===== src/rtl/mul_div_pkg.sv =====
// Shared constants, FSM encoding and corner-case helper for the RV32M mul/div sequencer.
package mul_div_pkg;

    localparam logic [2:0] OP_MUL    = 3'b000;
    localparam logic [2:0] OP_MULH   = 3'b001;
    localparam logic [2:0] OP_MULHSU = 3'b010;
    localparam logic [2:0] OP_MULHU  = 3'b011;
    localparam logic [2:0] OP_DIV    = 3'b100;
    localparam logic [2:0] OP_DIVU   = 3'b101;
    localparam logic [2:0] OP_REM    = 3'b110;
    localparam logic [2:0] OP_REMU   = 3'b111;

    localparam logic [31:0] INT_MIN_32  = 32'h8000_0000;
    localparam logic [31:0] ALL_ONES_32 = 32'hFFFF_FFFF;

    typedef enum logic [1:0] {
        StIdle  = 2'd0,
        StIssue = 2'd1,
        StWait  = 2'd2,
        StDone  = 2'd3
    } state_e;

    // RISC-V defined results: divide-by-zero wins over signed overflow.
    function automatic logic [31:0] corner_result(input logic        is_rem,
                                                  input logic [31:0] dividend,
                                                  input logic        dz);
        if (dz) begin
            return is_rem ? dividend : ALL_ONES_32;
        end
        return is_rem ? 32'h0000_0000 : INT_MIN_32;
    endfunction

endpackage


===== src/rtl/mul_div_seq_if.sv =====
// Request/response and datapath handshake bundle for mul_div_seq.
// master = requester plus datapath side, slave = the sequencer.
interface mul_div_seq_if;

    logic        start;
    logic [2:0]  funct3;
    logic [31:0] rs1;
    logic [31:0] rs2;
    logic        ready;
    logic        done;
    logic [31:0] rd;
    logic        err;

    logic        md_enable_in;
    logic [31:0] md_x;
    logic [31:0] md_y;
    logic        md_mul0_div1;
    logic        md_x_signed0_unsigned1;
    logic        md_y_signed0_unsigned1;
    logic        md_enable_out;
    logic [63:0] md_z;
    logic        md_ov;

    modport master (
        output start, funct3, rs1, rs2, md_enable_out, md_z, md_ov,
        input  ready, done, rd, err, md_enable_in, md_x, md_y, md_mul0_div1,
               md_x_signed0_unsigned1, md_y_signed0_unsigned1
    );

    modport slave (
        input  start, funct3, rs1, rs2, md_enable_out, md_z, md_ov,
        output ready, done, rd, err, md_enable_in, md_x, md_y, md_mul0_div1,
               md_x_signed0_unsigned1, md_y_signed0_unsigned1
    );

endinterface


===== src/rtl/mul_div_decode.sv =====
// Combinational funct3 decode into datapath controls and result-half select.
module mul_div_decode
    import mul_div_pkg::*;
(
    input  logic [2:0] i_funct3,
    output logic       o_mul0_div1,
    output logic       o_x_unsigned,
    output logic       o_y_unsigned,
    output logic       o_hi_sel
);

    always_comb begin
        o_mul0_div1  = i_funct3[2];
        o_x_unsigned = 1'b0;
        o_y_unsigned = 1'b0;
        o_hi_sel     = 1'b0;
        unique case (i_funct3)
            OP_MUL:    ;
            OP_MULH:   o_hi_sel = 1'b1;
            OP_MULHSU: begin
                o_y_unsigned = 1'b1;
                o_hi_sel     = 1'b1;
            end
            OP_MULHU:  begin
                o_x_unsigned = 1'b1;
                o_y_unsigned = 1'b1;
                o_hi_sel     = 1'b1;
            end
            // Divider packs {quotient, remainder}: quotient lives in the high word.
            OP_DIV:    o_hi_sel = 1'b1;
            OP_DIVU:   begin
                o_x_unsigned = 1'b1;
                o_y_unsigned = 1'b1;
                o_hi_sel     = 1'b1;
            end
            OP_REM:    ;
            OP_REMU:   begin
                o_x_unsigned = 1'b1;
                o_y_unsigned = 1'b1;
            end
            default:   ;
        endcase
    end

endmodule


===== src/rtl/mul_div_seq.sv =====
// RV32M sequencer: accepts one op, issues it to mul_div_32, resolves corners, bounds the wait.
// Optional MUL_DIV_SEQ_FAST_CORNER_EN: divide-by-zero/overflow ops skip the datapath entirely.
module mul_div_seq
    import mul_div_pkg::*;
#(
    parameter int unsigned TIMEOUT_CYCLES = 63,
    parameter int unsigned CNT_WIDTH      = 6
) (
    input  logic          clk,
    input  logic          reset,
    mul_div_seq_if.slave  bus
);

    localparam logic [CNT_WIDTH-1:0] CntMax = CNT_WIDTH'(TIMEOUT_CYCLES - 1);

    state_e               r_state, w_state_d;
    logic [CNT_WIDTH-1:0] r_cnt, w_cnt_d;
    logic [31:0]          r_rd, w_rd_d;
    logic                 r_err, w_err_d;
    logic                 w_accept;

    logic [31:0] r_x, r_y;
    logic        r_mul0_div1, r_x_unsigned, r_y_unsigned, r_hi_sel, r_is_rem;
    logic        r_dz, r_sov;

    logic        w_mul0_div1, w_x_unsigned, w_y_unsigned, w_hi_sel;
    logic        w_dz_in, w_sov_in;
    logic [31:0] w_dp_word, w_wait_result;
    logic        w_unused_ov;

    mul_div_decode u_decode (
        .i_funct3     (bus.funct3),
        .o_mul0_div1  (w_mul0_div1),
        .o_x_unsigned (w_x_unsigned),
        .o_y_unsigned (w_y_unsigned),
        .o_hi_sel     (w_hi_sel)
    );

    assign w_dz_in  = (bus.rs2 == 32'h0) & bus.funct3[2];
    assign w_sov_in = (bus.rs1 == INT_MIN_32) & (bus.rs2 == ALL_ONES_32) &
                      bus.funct3[2] & ~bus.funct3[0];

    assign w_dp_word     = r_hi_sel ? bus.md_z[63:32] : bus.md_z[31:0];
    assign w_wait_result = (r_dz | r_sov) ? corner_result(r_is_rem, r_x, r_dz) : w_dp_word;

    // Divider error flag is redundant: corners are decided from the latched operands.
    assign w_unused_ov = bus.md_ov;

    always_comb begin
        w_state_d = r_state;
        w_cnt_d   = r_cnt;
        w_rd_d    = r_rd;
        w_err_d   = r_err;
        w_accept  = 1'b0;
        unique case (r_state)
            StIdle: begin
                if (bus.start) begin
                    w_accept = 1'b1;
                    w_err_d  = 1'b0;
`ifdef MUL_DIV_SEQ_FAST_CORNER_EN
                    if (w_dz_in | w_sov_in) begin
                        w_state_d = StDone;
                        w_rd_d    = corner_result(bus.funct3[1], bus.rs1, w_dz_in);
                    end else begin
                        w_state_d = StIssue;
                    end
`else
                    w_state_d = StIssue;
`endif
                end
            end
            StIssue: begin
                w_cnt_d   = '0;
                w_state_d = StWait;
            end
            StWait: begin
                // A completion landing on the timeout cycle still counts as success.
                if (bus.md_enable_out) begin
                    w_rd_d    = w_wait_result;
                    w_err_d   = 1'b0;
                    w_state_d = StDone;
                end else if (r_cnt == CntMax) begin
                    w_rd_d    = 32'h0;
                    w_err_d   = 1'b1;
                    w_state_d = StDone;
                end else begin
                    w_cnt_d = r_cnt + 1'b1;
                end
            end
            StDone: begin
                w_state_d = StIdle;
            end
            default: begin
                w_state_d = StIdle;
            end
        endcase
    end

    always_ff @(posedge clk) begin
        if (reset) begin
            r_state      <= StIdle;
            r_cnt        <= '0;
            r_rd         <= 32'h0;
            r_err        <= 1'b0;
            r_x          <= 32'h0;
            r_y          <= 32'h0;
            r_mul0_div1  <= 1'b0;
            r_x_unsigned <= 1'b0;
            r_y_unsigned <= 1'b0;
            r_hi_sel     <= 1'b0;
            r_is_rem     <= 1'b0;
            r_dz         <= 1'b0;
            r_sov        <= 1'b0;
        end else begin
            r_state <= w_state_d;
            r_cnt   <= w_cnt_d;
            r_rd    <= w_rd_d;
            r_err   <= w_err_d;
            if (w_accept) begin
                r_x          <= bus.rs1;
                r_y          <= bus.rs2;
                r_mul0_div1  <= w_mul0_div1;
                r_x_unsigned <= w_x_unsigned;
                r_y_unsigned <= w_y_unsigned;
                r_hi_sel     <= w_hi_sel;
                r_is_rem     <= bus.funct3[1];
                r_dz         <= w_dz_in;
                r_sov        <= w_sov_in;
            end
        end
    end

    assign bus.ready                  = (r_state == StIdle);
    assign bus.done                   = (r_state == StDone);
    assign bus.md_enable_in           = (r_state == StIssue);
    assign bus.rd                     = r_rd;
    assign bus.err                    = r_err;
    assign bus.md_x                   = r_x;
    assign bus.md_y                   = r_y;
    assign bus.md_mul0_div1           = r_mul0_div1;
    assign bus.md_x_signed0_unsigned1 = r_x_unsigned;
    assign bus.md_y_signed0_unsigned1 = r_y_unsigned;

endmodule


===== src/flat_wrapper.sv =====
// flat-port wrapper written by rule: the top's interface ports become plain ports
module mul_div_seq_flat import mul_div_pkg::*;
#(
    parameter int unsigned TIMEOUT_CYCLES = 63,
    parameter int unsigned CNT_WIDTH      = 6
)
  (clk, reset, bus_start, bus_funct3, bus_rs1, bus_rs2, bus_md_enable_out, bus_md_z, bus_md_ov, bus_ready, bus_done, bus_rd, bus_err, bus_md_enable_in, bus_md_x, bus_md_y, bus_md_mul0_div1, bus_md_x_signed0_unsigned1, bus_md_y_signed0_unsigned1);
  mul_div_seq_if bus_i ();
  input  logic clk;
  input  logic reset;
  input wire logic [$bits(bus_i.start)-1:0] bus_start;
  input wire logic [$bits(bus_i.funct3)-1:0] bus_funct3;
  input wire logic [$bits(bus_i.rs1)-1:0] bus_rs1;
  input wire logic [$bits(bus_i.rs2)-1:0] bus_rs2;
  input wire logic [$bits(bus_i.md_enable_out)-1:0] bus_md_enable_out;
  input wire logic [$bits(bus_i.md_z)-1:0] bus_md_z;
  input wire logic [$bits(bus_i.md_ov)-1:0] bus_md_ov;
  output wire logic [$bits(bus_i.ready)-1:0] bus_ready;
  output wire logic [$bits(bus_i.done)-1:0] bus_done;
  output wire logic [$bits(bus_i.rd)-1:0] bus_rd;
  output wire logic [$bits(bus_i.err)-1:0] bus_err;
  output wire logic [$bits(bus_i.md_enable_in)-1:0] bus_md_enable_in;
  output wire logic [$bits(bus_i.md_x)-1:0] bus_md_x;
  output wire logic [$bits(bus_i.md_y)-1:0] bus_md_y;
  output wire logic [$bits(bus_i.md_mul0_div1)-1:0] bus_md_mul0_div1;
  output wire logic [$bits(bus_i.md_x_signed0_unsigned1)-1:0] bus_md_x_signed0_unsigned1;
  output wire logic [$bits(bus_i.md_y_signed0_unsigned1)-1:0] bus_md_y_signed0_unsigned1;
  assign bus_i.start = bus_start;
  assign bus_i.funct3 = bus_funct3;
  assign bus_i.rs1 = bus_rs1;
  assign bus_i.rs2 = bus_rs2;
  assign bus_i.md_enable_out = bus_md_enable_out;
  assign bus_i.md_z = bus_md_z;
  assign bus_i.md_ov = bus_md_ov;
  assign bus_ready = bus_i.ready;
  assign bus_done = bus_i.done;
  assign bus_rd = bus_i.rd;
  assign bus_err = bus_i.err;
  assign bus_md_enable_in = bus_i.md_enable_in;
  assign bus_md_x = bus_i.md_x;
  assign bus_md_y = bus_i.md_y;
  assign bus_md_mul0_div1 = bus_i.md_mul0_div1;
  assign bus_md_x_signed0_unsigned1 = bus_i.md_x_signed0_unsigned1;
  assign bus_md_y_signed0_unsigned1 = bus_i.md_y_signed0_unsigned1;
  mul_div_seq #(.TIMEOUT_CYCLES(TIMEOUT_CYCLES), .CNT_WIDTH(CNT_WIDTH)) u_core (.clk(clk), .reset(reset), .bus(bus_i));
endmodule

===== config.mk =====
export PLATFORM = ihp-sg13g2
export DESIGN_NAME = mul_div_seq_flat
export DESIGN_NICKNAME = d
export VERILOG_FILES = /design/src/rtl/mul_div_pkg.sv /design/src/rtl/mul_div_seq_if.sv /design/src/rtl/mul_div_decode.sv /design/src/rtl/mul_div_seq.sv /design/src/flat_wrapper.sv
export SDC_FILE = /design/constraint.sdc
export NUM_CORES = 1
export LEC_CHECK = 0
export BUFFER_PORTS_ARGS = -buffer_cell sg13g2_buf_4
export CAP_MARGIN = 40
export CORE_ASPECT_RATIO = 0.8
export CORE_MARGIN = 24
export CORE_UTILIZATION = 40
export CTS_BUF_LIST = sg13g2_buf_4
export CTS_CLUSTER_DIAMETER = 120
export DETAILED_ROUTE_END_ITERATION = 12
export GPL_TIMING_DRIVEN = 0
export PLACE_DENSITY = 0.67
export SKIP_CTS_REPAIR_TIMING = 1
export SYNTH_ARGS = -nofsm -noshare
export SYNTH_HDL_FRONTEND = slang
export SYNTH_SLANG_ARGS = --single-unit

===== constraint.sdc =====
create_clock -name clk -period 2.7 [get_ports clk]
set_clock_uncertainty 0.1 [all_clocks]
set_input_delay 0.27 -clock clk [delete_from_list [all_inputs] [get_ports clk]]
set_output_delay 0.27 -clock clk [all_outputs]
set_load 0.03 [all_outputs]

===== ihp-sg13g2_excerpts/config.mk =====
# From ihp-sg13g2/config.mk (excerpt)
# A value set with ?= is a default, which the design's own settings replace.
export DONT_USE_CELLS += \
sg13g2_lgcp_1 \
sg13g2_sighold \
sg13g2_slgcp_1 \
sg13g2_dfrbp_2
export IO_PLACER_V ?= Metal2
export IO_PLACER_H ?= Metal3
export MIN_ROUTING_LAYER    ?= Metal2
export MAX_ROUTING_LAYER    ?= Metal5

===== ihp-sg13g2_excerpts/tech.lef =====
# From ihp-sg13g2/lef/sg13g2_tech.lef (excerpt)
LAYER Metal1
  TYPE ROUTING ;
  DIRECTION HORIZONTAL ;
  PITCH 0.42 ;
  WIDTH 0.16 ;
END Metal1
LAYER Metal2
  TYPE ROUTING ;
  DIRECTION VERTICAL ;
  PITCH 0.48 ;
  WIDTH 0.20 ;
END Metal2
LAYER Metal3
  TYPE ROUTING ;
  DIRECTION HORIZONTAL ;
  PITCH 0.42 ;
  WIDTH 0.20 ;
END Metal3
LAYER Metal4
  TYPE ROUTING ;
  DIRECTION VERTICAL ;
  PITCH 0.48 ;
  WIDTH 0.20 ;
END Metal4
LAYER Metal5
  TYPE ROUTING ;
  DIRECTION HORIZONTAL ;
  PITCH 0.42 ;
  WIDTH 0.20 ;
END Metal5
# From ihp-sg13g2/lef/sg13g2_stdcell.lef (excerpt)
SITE CoreSite
  CLASS CORE ;
  SIZE 0.48 BY 3.78 ;
END CoreSite

===== ihp-sg13g2_excerpts/setRC.tcl =====
# From ihp-sg13g2/setRC.tcl (excerpt)
# kohm/um and pF/um, for estimates until the routed wires are extracted.
set_layer_rc -layer Metal2 -resistance 2.53519E-03 -capacitance 1.69121E-04
set_layer_rc -layer Metal3 -resistance 1.54329E-03 -capacitance 1.82832E-04
set_layer_rc -layer Metal4 -resistance 6.31424E-04 -capacitance 1.66454E-04
set_layer_rc -layer Metal5 -resistance 6.84051E-04 -capacitance 8.57431E-05
set_wire_rc -signal -resistance 2.07259E-03 -capacitance 1.73072E-04
set_wire_rc -clock -resistance 2.48603E-03 -capacitance 1.44812E-04

===== ihp-sg13g2_excerpts/cells.lib =====
/* An excerpt, not the whole library; the values are those that the flow read. It holds, for a
   selection of cell families, the type with the most instances after synthesis (run 1). Some cells
   of the worst setup path after synthesis (run 1) are included. Some of that path's arcs have their
   delay table, in full. Everything else is left out. */
/* ihp-sg13g2/lib/sg13g2_stdcell_typ_1p20V_25C.lib */
library (sg13g2_stdcell_typ_1p20V_25C) {
  delay_model : table_lookup;
  capacitive_load_unit (1,pf);
  leakage_power_unit : "1pW";
  time_unit : "1ns";
  voltage_unit : "1V";
  input_threshold_pct_fall : 50;
  input_threshold_pct_rise : 50;
  nom_temperature : 25;
  nom_voltage : 1.2;
  output_threshold_pct_fall : 50;
  output_threshold_pct_rise : 50;
  slew_lower_threshold_pct_fall : 20;
  slew_lower_threshold_pct_rise : 20;
  slew_upper_threshold_pct_fall : 80;
  slew_upper_threshold_pct_rise : 80;
  operating_conditions (sg13g2_stdcell_typ_1p20V_25C) {
    process : 1;
    temperature : 25;
    voltage : 1.2;
  }
  lu_table_template (TIMING_DELAY_7x7ds1) {
    variable_1 : input_net_transition;
    variable_2 : total_output_net_capacitance;
  }
  cell (sg13g2_a21oi_1) {
    area : 9.072;
    cell_leakage_power : 114.477;
    pin (Y) {
      direction : "output";
      function : "!((A1*A2)+B1)";
      max_capacitance : 0.3;
    }
    pin (A1) {
      direction : "input";
      capacitance : 0.00301392;
    }
    pin (A2) {
      direction : "input";
      capacitance : 0.00304949;
    }
    pin (B1) {
      direction : "input";
      capacitance : 0.00287829;
    }
  }
  cell (sg13g2_and2_1) {
    area : 9.072;
    pin (X) {
      direction : "output";
      function : "(A*B)";
      max_capacitance : 0.3;
      timing () {
        related_pin : "B";
        timing_sense : positive_unate;
        timing_type : combinational;
        cell_rise (TIMING_DELAY_7x7ds1) {
          index_1 ("0.0186, 0.0966, 0.174, 0.3294, 0.6408, 1.263, 2.5074");
          index_2 ("0.001, 0.0234, 0.039, 0.0648, 0.108, 0.18, 0.3");
          values ( \
            "0.0708644, 0.139707, 0.183297, 0.254913, 0.374553, 0.573992, 0.906072", \
            "0.101782, 0.171414, 0.21506, 0.286705, 0.406499, 0.60576, 0.938076", \
            "0.12286, 0.19369, 0.237393, 0.309169, 0.428788, 0.628273, 0.960245", \
            "0.153264, 0.226618, 0.270243, 0.341977, 0.461873, 0.661303, 0.993491", \
            "0.194895, 0.275986, 0.319144, 0.390797, 0.510158, 0.709518, 1.04161", \
            "0.249501, 0.343695, 0.388548, 0.460117, 0.57928, 0.778562, 1.11102", \
            "0.321032, 0.436225, 0.485923, 0.559083, 0.679413, 0.879465, 1.2122" \
          );
        }
      }
    }
    pin (A) {
      direction : "input";
      capacitance : 0.00254256;
    }
    pin (B) {
      direction : "input";
      capacitance : 0.00253612;
    }
  }
  cell (sg13g2_dfrbpq_1) {
    area : 48.9888;
    cell_leakage_power : 510.516;
    pin (Q) {
      direction : "output";
      function : "IQ";
      max_capacitance : 0.3;
    }
    pin (CLK) {
      direction : "input";
      capacitance : 0.00276968;
    }
    pin (D) {
      direction : "input";
      capacitance : 0.00141962;
    }
    pin (RESET_B) {
      direction : "input";
      capacitance : 0.00508666;
    }
    ff (IQ,IQN) {
      clear : "RESET_B'";
      clocked_on : "CLK";
      next_state : "D";
    }
  }
  cell (sg13g2_nand2_1) {
    area : 7.2576;
    cell_leakage_power : 81.2456;
    pin (Y) {
      direction : "output";
      function : "!(A*B)";
      max_capacitance : 0.3;
    }
    pin (A) {
      direction : "input";
      capacitance : 0.00288593;
    }
    pin (B) {
      direction : "input";
      capacitance : 0.00297812;
    }
  }
  cell (sg13g2_nor2_1) {
    area : 7.2576;
    cell_leakage_power : 82.9235;
    pin (Y) {
      direction : "output";
      function : "!(A+B)";
      max_capacitance : 0.3;
    }
    pin (A) {
      direction : "input";
      capacitance : 0.00304068;
    }
    pin (B) {
      direction : "input";
      capacitance : 0.00291906;
    }
  }
  cell (sg13g2_or2_1) {
    area : 9.072;
    pin (X) {
      direction : "output";
      function : "(A+B)";
      max_capacitance : 0.3;
      timing () {
        related_pin : "A";
        timing_sense : positive_unate;
        timing_type : combinational;
        cell_fall (TIMING_DELAY_7x7ds1) {
          index_1 ("0.0186, 0.0966, 0.174, 0.3294, 0.6408, 1.263, 2.5074");
          index_2 ("0.001, 0.0234, 0.039, 0.0648, 0.108, 0.18, 0.3");
          values ( \
            "0.0927283, 0.157376, 0.193404, 0.251186, 0.347438, 0.507274, 0.773598", \
            "0.122088, 0.187558, 0.223618, 0.281505, 0.377676, 0.537585, 0.803749", \
            "0.142595, 0.209748, 0.246085, 0.304107, 0.400403, 0.56034, 0.826462", \
            "0.172335, 0.242905, 0.279786, 0.338107, 0.434607, 0.594686, 0.861024", \
            "0.213307, 0.291009, 0.328787, 0.387454, 0.484162, 0.64445, 0.910705", \
            "0.26711, 0.357022, 0.396859, 0.456482, 0.553222, 0.713341, 0.979829", \
            "0.336375, 0.446058, 0.490839, 0.553883, 0.653295, 0.813734, 1.08136" \
          );
        }
      }
    }
    pin (A) {
      direction : "input";
      capacitance : 0.00246875;
    }
    pin (B) {
      direction : "input";
      capacitance : 0.00229712;
    }
  }
}

=== Use of the excerpt's cells after synthesis (run 1) ===
{| class="wikitable"
|+ Cells by type
! cell !! number !! area (um^2)
|-
| nand2_1 || 143 || 1037.8
|-
| dfrbpq_1 || 112 || 5486.7
|-
| a21oi_1 || 107 || 970.7
|-
| nor2_1 || 107 || 776.6
|-
| and2_1 || 2 || 18.1
|-
| or2_1 || 2 || 18.1
|-
| other types (24) || 235 || 2457.3
|-
| all cells || 708 || 10765.5
|}

=== Worst setup path after synthesis (run 1), arc by arc ===
No wires, ideal clock.

* Path type: register to register
* Clock arrival at the launching flip-flop: 0.0000 ns

{| class="wikitable"
|+ Arc by arc
! cell !! timing arc !! transitions !! input transition (ns) !! fanout !! load capacitance (pF) !! arc delay (ns)
|-
| dfrbpq_1 || CLK to Q || rise to fall || 0.0000 || 1 || 0.0084 || 0.1635
|-
| buf_8 || A to X || fall to fall || 0.0358 || 7 || 0.0195 || 0.0778
|-
| nor2_1 || B to Y || fall to rise || 0.0235 || 4 || 0.0392 || 0.2614
|-
| and2_1 || B to X || rise to rise || 0.3343 || 1 || 0.0039 || 0.1633
|-
| buf_4 || A to X || rise to rise || 0.0381 || 6 || 0.0229 || 0.0992
|-
| nand4_1 || B to Y || rise to fall || 0.0406 || 1 || 0.0025 || 0.0904
|-
| or2_1 || A to X || fall to fall || 0.0767 || 1 || 0.0033 || 0.1212
|-
| o21ai_1 || A1 to Y || fall to rise || 0.0296 || 1 || 0.0014 || 0.0737
|}

* Arrival: 1.0506 ns
* Data required time: 2.4710 ns
* Slack: 1.4204 ns

==> impl_metrics.env, run 1 <==
export IMPL_yosys_area_top_type="dfrbpq_1"
export IMPL_cellPowerDensity_mw_per_mm2=230.8
export IMPL_track_usage_pct=9.866
export IMPL_tapCellCount=0
export IMPL_synth_top_area_share_pct=50.97
export IMPL_hold_viol=0
export IMPL_hold_depth=3
export IMPL_ys_flop_type="dfrbpq_1"
export IMPL_outcome="complete, but fails checks"
export IMPL_final_cells=1128
export IMPL_synthCells=708
export IMPL_htreeDepth=4
export IMPL_min_path_type="in2reg"
export IMPL_insertedDiodeCount=0
export IMPL_slew_viol_final=0
export IMPL_routed_via_density=5.415
export IMPL_rsz0062_at_grt="false"
export IMPL_fp_dieW_um=231.4
export IMPL_startpoint_type="flip-flop"
export IMPL_drv_fanout=1
export IMPL_reg2reg_from="u_core.r_state[0]$_SDFFE_PP0P_"
export IMPL_grt_max_degree=17
export IMPL_max_slew_worst_pin_slew_ns=0.2905
export IMPL_area_delta_synth_final_pct=45.91
export IMPL_clkSinkCount=112
export IMPL_synth_cell_type_count=30
export IMPL_vias=6108
export IMPL_clockBufferDepth=2
export IMPL_cts_buffers=17
export IMPL_core_mm2=0.02634
export IMPL_synthTopCellsByArea="dfrbpq_1 51%, nand2_1 9.6%, a21oi_1 9.0%, nor2_1 7.2%, o21ai_1 3.5%"
export IMPL_post_route_period_util_pct=64.18
export IMPL_die_area_mm2=0.04507
export IMPL_fill_cells=1472
export IMPL_place_ws_ns=0.9794
export IMPL_syn_area_mm2=0.01077
export IMPL_antenna_found_initial=0
export IMPL_fin_area_mm2=0.01571
export IMPL_critPathKind="reg2reg"
export IMPL_ios=239
export IMPL_clock_latency_ns=0.30
export IMPL_initialDrtViolationCount=320
export IMPL_finalWorstSetupSlack_ns=0.9671
export IMPL_r2r_end="u_core.bus.md_x[26]$_SDFFE_PP0P_"
export IMPL_avgSynthCellArea_um2=15.21
export IMPL_regArea_mm2=0.005487
export IMPL_crit_path_end_kind="flip-flop"
export IMPL_rows=38
export IMPL_arrival_ns=1.81
export IMPL_min_from="bus_rs2[19]"
export IMPL_grt_pass1_vias=6604
export IMPL_wl_per_cell_um=29.85
export IMPL_ys_top_cells_by_count="143 x nand2_1, 112 x dfrbpq_1, 107 x a21oi_1, 107 x nor2_1, 41 x o21ai_1"
export IMPL_layout_drive_gt1_share_pct=25.35
export IMPL_layout_min_cycle_time_ns=1.733
export IMPL_r2r_slack_ns=0.97
export IMPL_yosysMostFrequentCell="nand2_1"
export IMPL_dieHeight_um=194.7
export IMPL_crit_fanout=8
export IMPL_setup_viol=0
export IMPL_min_to="u_core.bus.md_y[19]$_SDFFE_PP0P_"
export IMPL_ys_ff_latch=112
export IMPL_route_metal3_wl_um=16450
export IMPL_drv_cap=0
export IMPL_dr_pass1_iters=4
export IMPL_finalSetupTns_ns=0
export IMPL_ir_drop_v=0.004266
export IMPL_violations="fanout limit"
export IMPL_placed_cell_area_mm2=0.01533
export IMPL_gp_congestion=0.5848
export IMPL_place_detailed_hpwl_um=29190
export IMPL_drt_metal2_wl_um=16590
export IMPL_nNetsFinal=1266
export IMPL_place_inst=1103
export IMPL_overflow=0
export IMPL_yosysSeqAreaShare_pct=50.97
export IMPL_ff2ff_path_depth=10
export IMPL_postRouteAntennaNets=0
export IMPL_wirelength_um=33680
export IMPL_portBuffers=234
export IMPL_cts_tree="built"
export IMPL_yosysWarnings=1
export IMPL_worstPathRequired_ns=2.77
export IMPL_multi_input_comb_area_mm2=0.004518
export IMPL_slew_headroom_pct=88.42
export IMPL_grt_pass1_wl_um=49310
export IMPL_p_leak_uw=0.7643
export IMPL_metal4_length_um=630
export IMPL_drc=0
export IMPL_fmax_mhz=577.1
export IMPL_root_buffer="buf_4"
export IMPL_clkTransAtPathRegs_ns=0.06
export IMPL_initial_core_util_pct=40.88
[state kept, by name, indices dropped and copies added (netlist names)]
name                               count
u_core.r_hi_sel                        1
u_core.r_is_rem                        1
u_core.bus.md_mul0_div1                1
u_core.bus.md_x_signed0_unsigned1      1
u_core.bus.md_y_signed0_unsigned1      1
u_core.r_cnt                           6
u_core.bus.md_x                       32
u_core.r_dz                            1
u_core.bus.md_y                       32
u_core.r_sov                           1
u_core.bus.err                         1
u_core.r_state                         2
u_core.bus.rd                         32
[critical path: stages, from the launching register on]
cell and delay (ns):
dfrbpq_1 0.19, buf_8 0.08, nor2_1 0.16, and2_1 0.16, buf_4 0.12, buf_8 0.08, buf_1 0.20, buf_8 0.14
buf_1 0.19, nand2_1 0.10, a21oi_1 0.08
[cell families after synthesis]
kind of cell	after synthesis	share of synthesized area, %
simple gates	344	25.52
flops	112	50.97
compound gates	182	16.00
buf+inv	66	7.011
mux	1	0.1685
other cells	1	0.06742
xor+xnor	2	0.2697
[through the flow]
step | power [uW] | utilization, % | hold slack, ns
floorplan | 2721 | - | 0.1774
CTS | 3637 | 59.15 | 0.01065
finish | 3626 | 59.64 | 0.03274
global placement | 3038 | 56.83 | 0.1878
detailed placement | 3065 | 58.21 | 0.1931
global route | 3755 | 59.64 | 0.001363
[power breakdown]
group	internal, uW	total (uW)	switching [uW]
logic	301	649	349
clock network	231	590	358
registers	2340	2390	42.2
total	2880	3630	749
[cells in the final DEF (no fill, tap or decap), types with 7 or more instances in the layout]
cell type / count
a21oi_1: 107
nor3_1: 7
buf_8: 14
nor2_1: 107
buf_2: 14
buf_1: 75
inv_1: 8
nand4_1: 12
dfrbpq_1: 112
o21ai_1: 41
nor2b_1: 36
a22oi_1: 31
dlygate4sd3_1: 8
nand2_1: 143
nor4_1: 17
tiehi: 112
buf_4: 255
[worst max-delay path by stage]
stage                                    from                               end  depth (start not counted)
6_report       u_core.r_state[0]$_SDFFE_PP0P_  u_core.bus.md_x[26]$_SDFFE_PP0P_                         10
5_1_grt        u_core.r_state[0]$_SDFFE_PP0P_  u_core.bus.md_x[23]$_SDFFE_PP0P_                         10
4_1_cts        u_core.r_state[0]$_SDFFE_PP0P_  u_core.bus.md_x[24]$_SDFFE_PP0P_                         10
3_5_place_dp   u_core.r_state[0]$_SDFFE_PP0P_  u_core.bus.md_x[24]$_SDFFE_PP0P_                         10
3_3_place_gp                       bus_rs1[9]         u_core.r_sov$_SDFFE_PP0P_                          6
2_1_floorplan  u_core.r_state[0]$_SDFFE_PP0P_         u_core.r_sov$_SDFFE_PP0P_                          7
[area by class of cell]
type                            count  share of cell area [%]
Tie cell                          112                   5.174
Clock buffer                       17                   1.571
Timing Repair Buffer              292                   24.76
Sequential cell                   112                   34.93
Multi-Input combinational cell    529                   28.76
Buffer                             58                   4.528
Inverter                            8                  0.2772
[routing by layer]
| metal | global-route usage (%) | share of wire, % | up-vias |
|---|---|---|---|
| Metal1 | - | - | 3213 |
| Metal2 | 22.38 | 49 | 2811 |
| Metal3 | 17.53 | 49 | 80 |
| Metal4 | 0 | 1.9 | 4 |
| Metal5 | 0 | 0.042 | - |
Power figures use the tool's default switching activity.
==> run 2: changes to the inputs <==
--- a/config.mk
+++ b/config.mk
@@ -5,6 +5,7 @@
 export SDC_FILE = /design/constraint.sdc
 export NUM_CORES = 1
 export LEC_CHECK = 0
+export ABC_AREA = 1
 export BUFFER_PORTS_ARGS = -buffer_cell sg13g2_buf_4
 export CAP_MARGIN = 40
 export CORE_ASPECT_RATIO = 0.8
@@ -14,7 +15,7 @@
 export CTS_CLUSTER_DIAMETER = 120
 export DETAILED_ROUTE_END_ITERATION = 12
 export GPL_TIMING_DRIVEN = 0
-export PLACE_DENSITY = 0.67
+export PLACE_DENSITY = 0.69
 export SKIP_CTS_REPAIR_TIMING = 1
 export SYNTH_ARGS = -nofsm -noshare
 export SYNTH_HDL_FRONTEND = slang
==> constraint.sdc (replaced) <==
create_clock -name clk -period 1.4 [get_ports clk]
set_clock_uncertainty 0.1 [all_clocks]
set_input_delay 0.14 -clock clk [delete_from_list [all_inputs] [get_ports clk]]
set_output_delay 0.14 -clock clk [all_outputs]
set_load 0.03 [all_outputs]
==> impl_metrics.env, run 2 <==
export IMPL_layout_drive_gt1_share_pct=30.40
export IMPL_crit_path_end_kind="flip-flop"
export IMPL_initial_core_util_pct=40.78
export IMPL_place_detailed_hpwl_um=29160
export IMPL_rsz0062_at_grt="false"
export IMPL_worstPathRequired_ns=1.48
export IMPL_vias=6490
export IMPL_reg2reg_from="u_core.r_cnt[1]$_SDFFE_PP0P_"
export IMPL_htreeDepth=4
export IMPL_finalWorstSetupSlack_ns=0.06733
export IMPL_netSwitchingFraction_pct=23.28
export IMPL_layout_cells_most_common="buf_4"
export IMPL_combPwrFrac_pct=23.2
export IMPL_r2r_end="u_core.bus.rd[9]$_SDFFE_PP0P_"
export IMPL_post_route_period_util_pct=95.19
export IMPL_fin_util_pct=62.70
export IMPL_slew_headroom_pct=88.09
export IMPL_final_cells=1240
export IMPL_fp_dieW_um=235.5
export IMPL_startpoint_type="flip-flop"
export IMPL_clkTransAtPathRegs_ns=0.05
export IMPL_syn_area_mm2=0.01125
export IMPL_critPathKind="reg2reg"
export IMPL_rows=39
export IMPL_core_mm2=0.02760
export IMPL_ys_ff_latch=112
export IMPL_dr_pass1_iters=4
export IMPL_grt_pass1_wl_um=49280
export IMPL_area_delta_synth_final_pct=53.77
export IMPL_netSwitchingPower_uw=1798
export IMPL_r2r_slack_ns=0.07
export IMPL_synth_cell_type_count=27
export IMPL_clock_latency_ns=0.31
export IMPL_placed_cell_area_mm2=0.01583
export IMPL_top_layer_used="Metal4"
export IMPL_cts_tree="built"
export IMPL_ys_top_cells_by_count="162 x o21ai_1, 112 x dfrbpq_1, 81 x nand2_1, 80 x a21oi_1, 79 x nor2_1"
export IMPL_metal4_length_um=544
export IMPL_drv_cap=0
export IMPL_min_to="u_core.bus.rd[28]$_SDFFE_PP0P_"
export IMPL_drv_fanout=1
export IMPL_hold_ws_ns=0.04486
export IMPL_yosysMostFrequentCell="o21ai_1"
export IMPL_layout_min_cycle_time_ns=1.333
export IMPL_final_cell_mix="260 x buf_4, 162 x o21ai_1, 112 x tiehi"
export IMPL_p_int_uw=5923
export IMPL_place_ws_ns=-0.4287
export IMPL_routed_via_density=5.234
export IMPL_yosysWarnings=1
export IMPL_clkSinkCount=112
export IMPL_min_from="bus_md_z[28]"
export IMPL_wl_per_cell_um=29.05
export IMPL_violations="fanout limit"
export IMPL_p_leak_uw=0.7727
export IMPL_ios=239
export IMPL_initialDrtViolationCount=280
export IMPL_wirelength_um=36020
export IMPL_ir_drop_v=0.007330
export IMPL_slew_viol_final=0
export IMPL_hold_depth=5
export IMPL_p_clk_share_pct=14.8
export IMPL_insertedDiodeCount=0
export IMPL_drc=0
export IMPL_portBuffers=236
export IMPL_setup_viol=0
export IMPL_yosysSeqAreaShare_pct=48.76
export IMPL_hold_viol=0
export IMPL_synthTopCellsByArea="dfrbpq_1 49%, o21ai_1 13%, a21oi_1 6.4%, nand2_1 5.2%, nor2_1 5.1%"
export IMPL_place_inst=1148
export IMPL_track_usage_pct=9.639
export IMPL_outcome="complete, but fails checks"
export IMPL_antenna_found_initial=0
export IMPL_ff2ff_path_depth=9
export IMPL_avgSynthCellArea_um2=14.92
export IMPL_clockBufferDepth=2
export IMPL_overflow=0
export IMPL_cp_startpoint="u_core.r_cnt[1]$_SDFFE_PP0P_"
export IMPL_cts_buffers=17
export IMPL_gp_congestion=0.6030
export IMPL_crit_fanout=8
export IMPL_root_buffer="buf_4"
export IMPL_synthCells=754
export IMPL_drt_metal2_wl_um=18290
export IMPL_max_slew_worst_pin_slew_ns=0.2987
export IMPL_yosys_area_top_type="dfrbpq_1"
export IMPL_fin_area_mm2=0.01730
export IMPL_route_metal3_wl_um=17180
export IMPL_fmax_mhz=750.4
export IMPL_grt_pass1_vias=6640
export IMPL_cellPowerDensity_mw_per_mm2=446.2
export IMPL_postRouteAntennaNets=0
export IMPL_nNetsFinal=1378
export IMPL_ys_flop_type="dfrbpq_1"
export IMPL_synth_top_area_share_pct=48.76
export IMPL_arrival_ns=1.41
export IMPL_die_area_mm2=0.04664
export IMPL_grt_max_degree=17
export IMPL_dieHeight_um=198.0
export IMPL_min_path_type="in2reg"
export IMPL_seqPwrFrac_pct=62.0
export IMPL_tapCellCount=0
run 2: cell count changes after synthesis, sizes merged, moves of 3 or more:
cell    before  now
nor2b       36    1
inv          8   82
nand2      144  119
buf         57   51
a22oi       31    0
nor4        17    1
nand2b       6    3
a21oi      108  112
nand4       12    4
nor2       107   87
o21ai       41  162
run 2: kinds of logic (layout without fill, tap and decap cells):
| family | Yosys count | count (layout) | share of synthesized area (%) |
|---|---|---|---|
| flip-flops | 112 | 112 | 48.76 |
| other | 1 | 112 | 0.06450 |
| AO/OA/AOI/OAI | 275 | 275 | 23.75 |
| buffers and inverters | 133 | 508 | 10.21 |
| AND/OR/NAND/NOR | 233 | 233 | 17.22 |
run 2: through the flow:
| stage | total power [uW] | TNS, ns |
|---|---|---|
| 2_1_floorplan | 5632 | 0 |
| 3_3_place_gp | 6402 | 0 |
| 3_5_place_dp | 6477 | -5.610 |
| 5_1_grt | 8022 | 0 |
| 6_report | 7721 | 0 |
| 4_1_cts | 7597 | -6.767 |
run 2: how the worst max path moves through the flow:
stage | endpoint | slack (ns) | cells after the start
2_1_floorplan | u_core.r_cnt[3]$_SDFFE_PP0P_ | 0.32 | 6
5_1_grt | u_core.bus.rd[5]$_SDFFE_PP0P_ | 0.004 | 9
4_1_cts | u_core.bus.md_x[25]$_SDFFE_PP0P_ | -0.44 | 9
6_report | u_core.bus.rd[9]$_SDFFE_PP0P_ | 0.07 | 9
3_3_place_gp | u_core.r_dz$_SDFFE_PP0P_ | 0.19 | 7
3_5_place_dp | u_core.bus.md_x[25]$_SDFFE_PP0P_ | -0.43 | 9
run 2: layer usage:
layer | GRT usage, % | vias to the layer above
Metal5 | 0 | -
Metal4 | 0.08457 | 0
Metal3 | 17.51 | 103
Metal2 | 21.26 | 2957
Metal1 | - | 3430
run 2: power groups by stage:
stage	registers, uW	logic (uW)	clock network, uW
after floorplan	5040	588	0
after global placement	4840	1560	0
after detailed placement	4850	1630	0
after CTS	4780	1630	1180
after global routing	4800	1930	1290
final	4790	1790	1140
run 2: worst max-delay path, stage by stage, from the launching register on:
cell      delay, ns
dfrbpq_1       0.24
nand2_2        0.06
inv_1          0.04
nand3b_1       0.17
a21o_1         0.17
buf_8          0.10
buf_16         0.08
buf_2          0.14
nand2_2        0.05
a21oi_2        0.05
run 2: final cells by class:
type / instances / area (um^2)
Buffer: 51 / 685.8
Clock buffer: 17 / 246.8
Fill cell: 1463 / 10290
Inverter: 82 / 462.7
Multi-Input combinational cell: 508 / 4610
Sequential cell: 112 / 5490
Tie cell: 112 / 812.9
Timing Repair Buffer: 358 / 4995
==> run 3: changes to the inputs <==
--- a/config.mk
+++ b/config.mk
@@ -15,7 +15,7 @@
 export CTS_CLUSTER_DIAMETER = 120
 export DETAILED_ROUTE_END_ITERATION = 12
 export GPL_TIMING_DRIVEN = 0
-export PLACE_DENSITY = 0.69
+export PLACE_DENSITY = 0.66
 export SKIP_CTS_REPAIR_TIMING = 1
 export SYNTH_ARGS = -nofsm -noshare
 export SYNTH_HDL_FRONTEND = slang
==> constraint.sdc (replaced) <==
create_clock -name clk -period 1.3 [get_ports clk]
set_clock_uncertainty 0.1 [all_clocks]
set_input_delay 0.13 -clock clk [delete_from_list [all_inputs] [get_ports clk]]
set_output_delay 0.13 -clock clk [all_outputs]
set_load 0.03 [all_outputs]
==> impl_metrics.env, run 3 (synthesis results as in run 2) <==
export IMPL_antenna_found_initial=0
export IMPL_cts_tree="built"
export IMPL_r2r_slack_ns=0.04
export IMPL_crit_fanout=8
export IMPL_worstPathRequired_ns=1.37
export IMPL_grt_max_degree=17
export IMPL_place_ws_ns=-0.5380
export IMPL_min_to="u_core.bus.rd[26]$_SDFFE_PP0P_"
export IMPL_gp_congestion=0.5949
export IMPL_violations="fanout limit"
export IMPL_place_detailed_hpwl_um=29060
export IMPL_clockBufferDepth=2
export IMPL_grt_pass1_wl_um=48560
export IMPL_tapCellCount=0
export IMPL_portBuffers=236
export IMPL_clkSinkCount=112
export IMPL_max_stage_delay_ns=0.22
export IMPL_ff2ff_path_depth=6
export IMPL_drv_cap=0
export IMPL_die_area_mm2=0.04664
export IMPL_area_delta_synth_final_pct=54.50
export IMPL_slew_viol_final=0
export IMPL_netSwitchingFraction_pct=23.03
export IMPL_power_uw=8309
export IMPL_hold_depth=5
export IMPL_max_slew_worst_pin_slew_ns=0.3114
export IMPL_clkTransAtPathRegs_ns=0.06
export IMPL_layout_cells_most_common="buf_4"
export IMPL_wl_per_cell_um=28.39
export IMPL_drv_fanout=1
export IMPL_fin_util_pct=63.00
export IMPL_final_cell_mix="264 x buf_4, 162 x o21ai_1, 112 x tiehi"
export IMPL_netSwitchingPower_uw=1914
export IMPL_reg2reg_from="u_core.r_state[1]$_SDFFE_PP0P_"
export IMPL_root_buffer="buf_4"
export IMPL_layout_min_cycle_time_ns=1.257
export IMPL_htreeDepth=4
export IMPL_hold_viol=0
export IMPL_min_path_type="in2reg"
export IMPL_rows=39
export IMPL_post_route_period_util_pct=96.66
export IMPL_seqPwrFrac_pct=62.0
export IMPL_ios=239
export IMPL_grt_pass1_vias=6440
export IMPL_crit_path_end_kind="flip-flop"
export IMPL_slew_headroom_pct=87.58
export IMPL_clock_latency_ns=0.30
export IMPL_overflow=0
export IMPL_crit_chain="buf_1 > nor3_2 > buf_1 > buf_1 > o21ai_1 > a21oi_1"
export IMPL_critPathSlowestCell="dfrbpq_2"
export IMPL_p_int_uw=6395
export IMPL_combPwrFrac_pct=23.3
export IMPL_nNetsFinal=1381
export IMPL_dr_pass1_iters=4
export IMPL_drc=0
export IMPL_r2r_end="u_core.bus.md_y[5]$_SDFFE_PP0P_"
export IMPL_vias=6448
export IMPL_cts_buffers=17
export IMPL_critPathKind="reg2reg"
export IMPL_track_usage_pct=9.534
export IMPL_min_from="bus_md_z[58]"
export IMPL_postRouteAntennaNets=0
export IMPL_core_mm2=0.02760
export IMPL_insertedDiodeCount=0
export IMPL_p_leak_uw=0.7718
export IMPL_crit_path_frequent_cell="buf_1"
export IMPL_wirelength_um=35290
export IMPL_startpoint_type="flip-flop"
export IMPL_ir_drop_v=0.01272
export IMPL_cellPowerDensity_mw_per_mm2=477.9
export IMPL_p_clk_share_pct=14.7
export IMPL_setup_viol=0
export IMPL_layout_drive_gt1_share_pct=31.38
export IMPL_finalWorstSetupSlack_ns=0.04345
export IMPL_routed_via_density=5.187
export IMPL_arrival_ns=1.33
export IMPL_fmax_mhz=795.8
export IMPL_outcome="complete, but fails checks"
export IMPL_initial_core_util_pct=40.78
export IMPL_fp_dieW_um=235.5
export IMPL_initialDrtViolationCount=243
export IMPL_dieHeight_um=198.0
==> run 3: cell type report <==
cell class | count | area, um^2
Tie cell | 112 | 812.9
Sequential cell | 112 | 5494
Buffer | 51 | 685.8
Clock buffer | 17 | 246.8
Timing Repair Buffer | 361 | 5073
Multi-Input combinational cell | 508 | 4610
Fill cell | 1460 | 10210
Inverter | 82 | 462.7
==> run 3: worst max-delay path by stage <==
stage,from,end,slack [ns]
2_1_floorplan,u_core.r_state[0]$_SDFFE_PP0P_,u_core.r_cnt[3]$_SDFFE_PP0P_,0.22
3_3_place_gp,u_core.r_state[1]$_SDFFE_PP0P_,u_core.r_dz$_SDFFE_PP0P_,0.06
3_5_place_dp,u_core.r_state[1]$_SDFFE_PP0P_,u_core.bus.md_x[25]$_SDFFE_PP0P_,-0.54
4_1_cts,u_core.r_state[1]$_SDFFE_PP0P_,u_core.bus.md_x[25]$_SDFFE_PP0P_,-0.56
5_1_grt,u_core.r_state[1]$_SDFFE_PP0P_,u_core.bus.md_y[1]$_SDFFE_PP0P_,-0.04
6_report,u_core.r_state[1]$_SDFFE_PP0P_,u_core.bus.md_y[5]$_SDFFE_PP0P_,0.04
==> run 3: power groups by stage <==
stage                     Clock [uW]  Sequential [uW]  Combinational (uW)
after global placement             0             5220                1680
after floorplan                    0             5430                 633
after detailed placement           0             5230                1750
after CTS                       1260             5150                1760
final                           1220             5150                1930
after global routing            1380             5170                2090
==> run 3: per-stage QoR <==
step	hold WS, ns	setup TNS (ns)	instance area (um^2)	instances
3_5_place_dp	0.1848	-13.12	15830	1148
5_1_grt	0.006226	-0.2045	17390	1243
2_1_floorplan	0.1415	0	12060	865
3_3_place_gp	0.1790	0	15480	1101
6_report	0.03925	0	17390	1243
4_1_cts	-0.1129	-14.92	16070	1165
==> run 3: layer usage <==
layer,wire [um],track usage (%)
Metal5,0,0
Metal2,17410,20.83
Metal4,602,0
Metal3,17270,17.54
==> run 3: worst max-delay path, delay by kind of cell (launching register included) <==
family | cells | cell delay (ns)
DFF | 1 | 0.22
AOI/OAI and AO/OA | 2 | 0.18
and+or+nand+nor | 1 | 0.16
buffers and inverters | 3 | 0.47
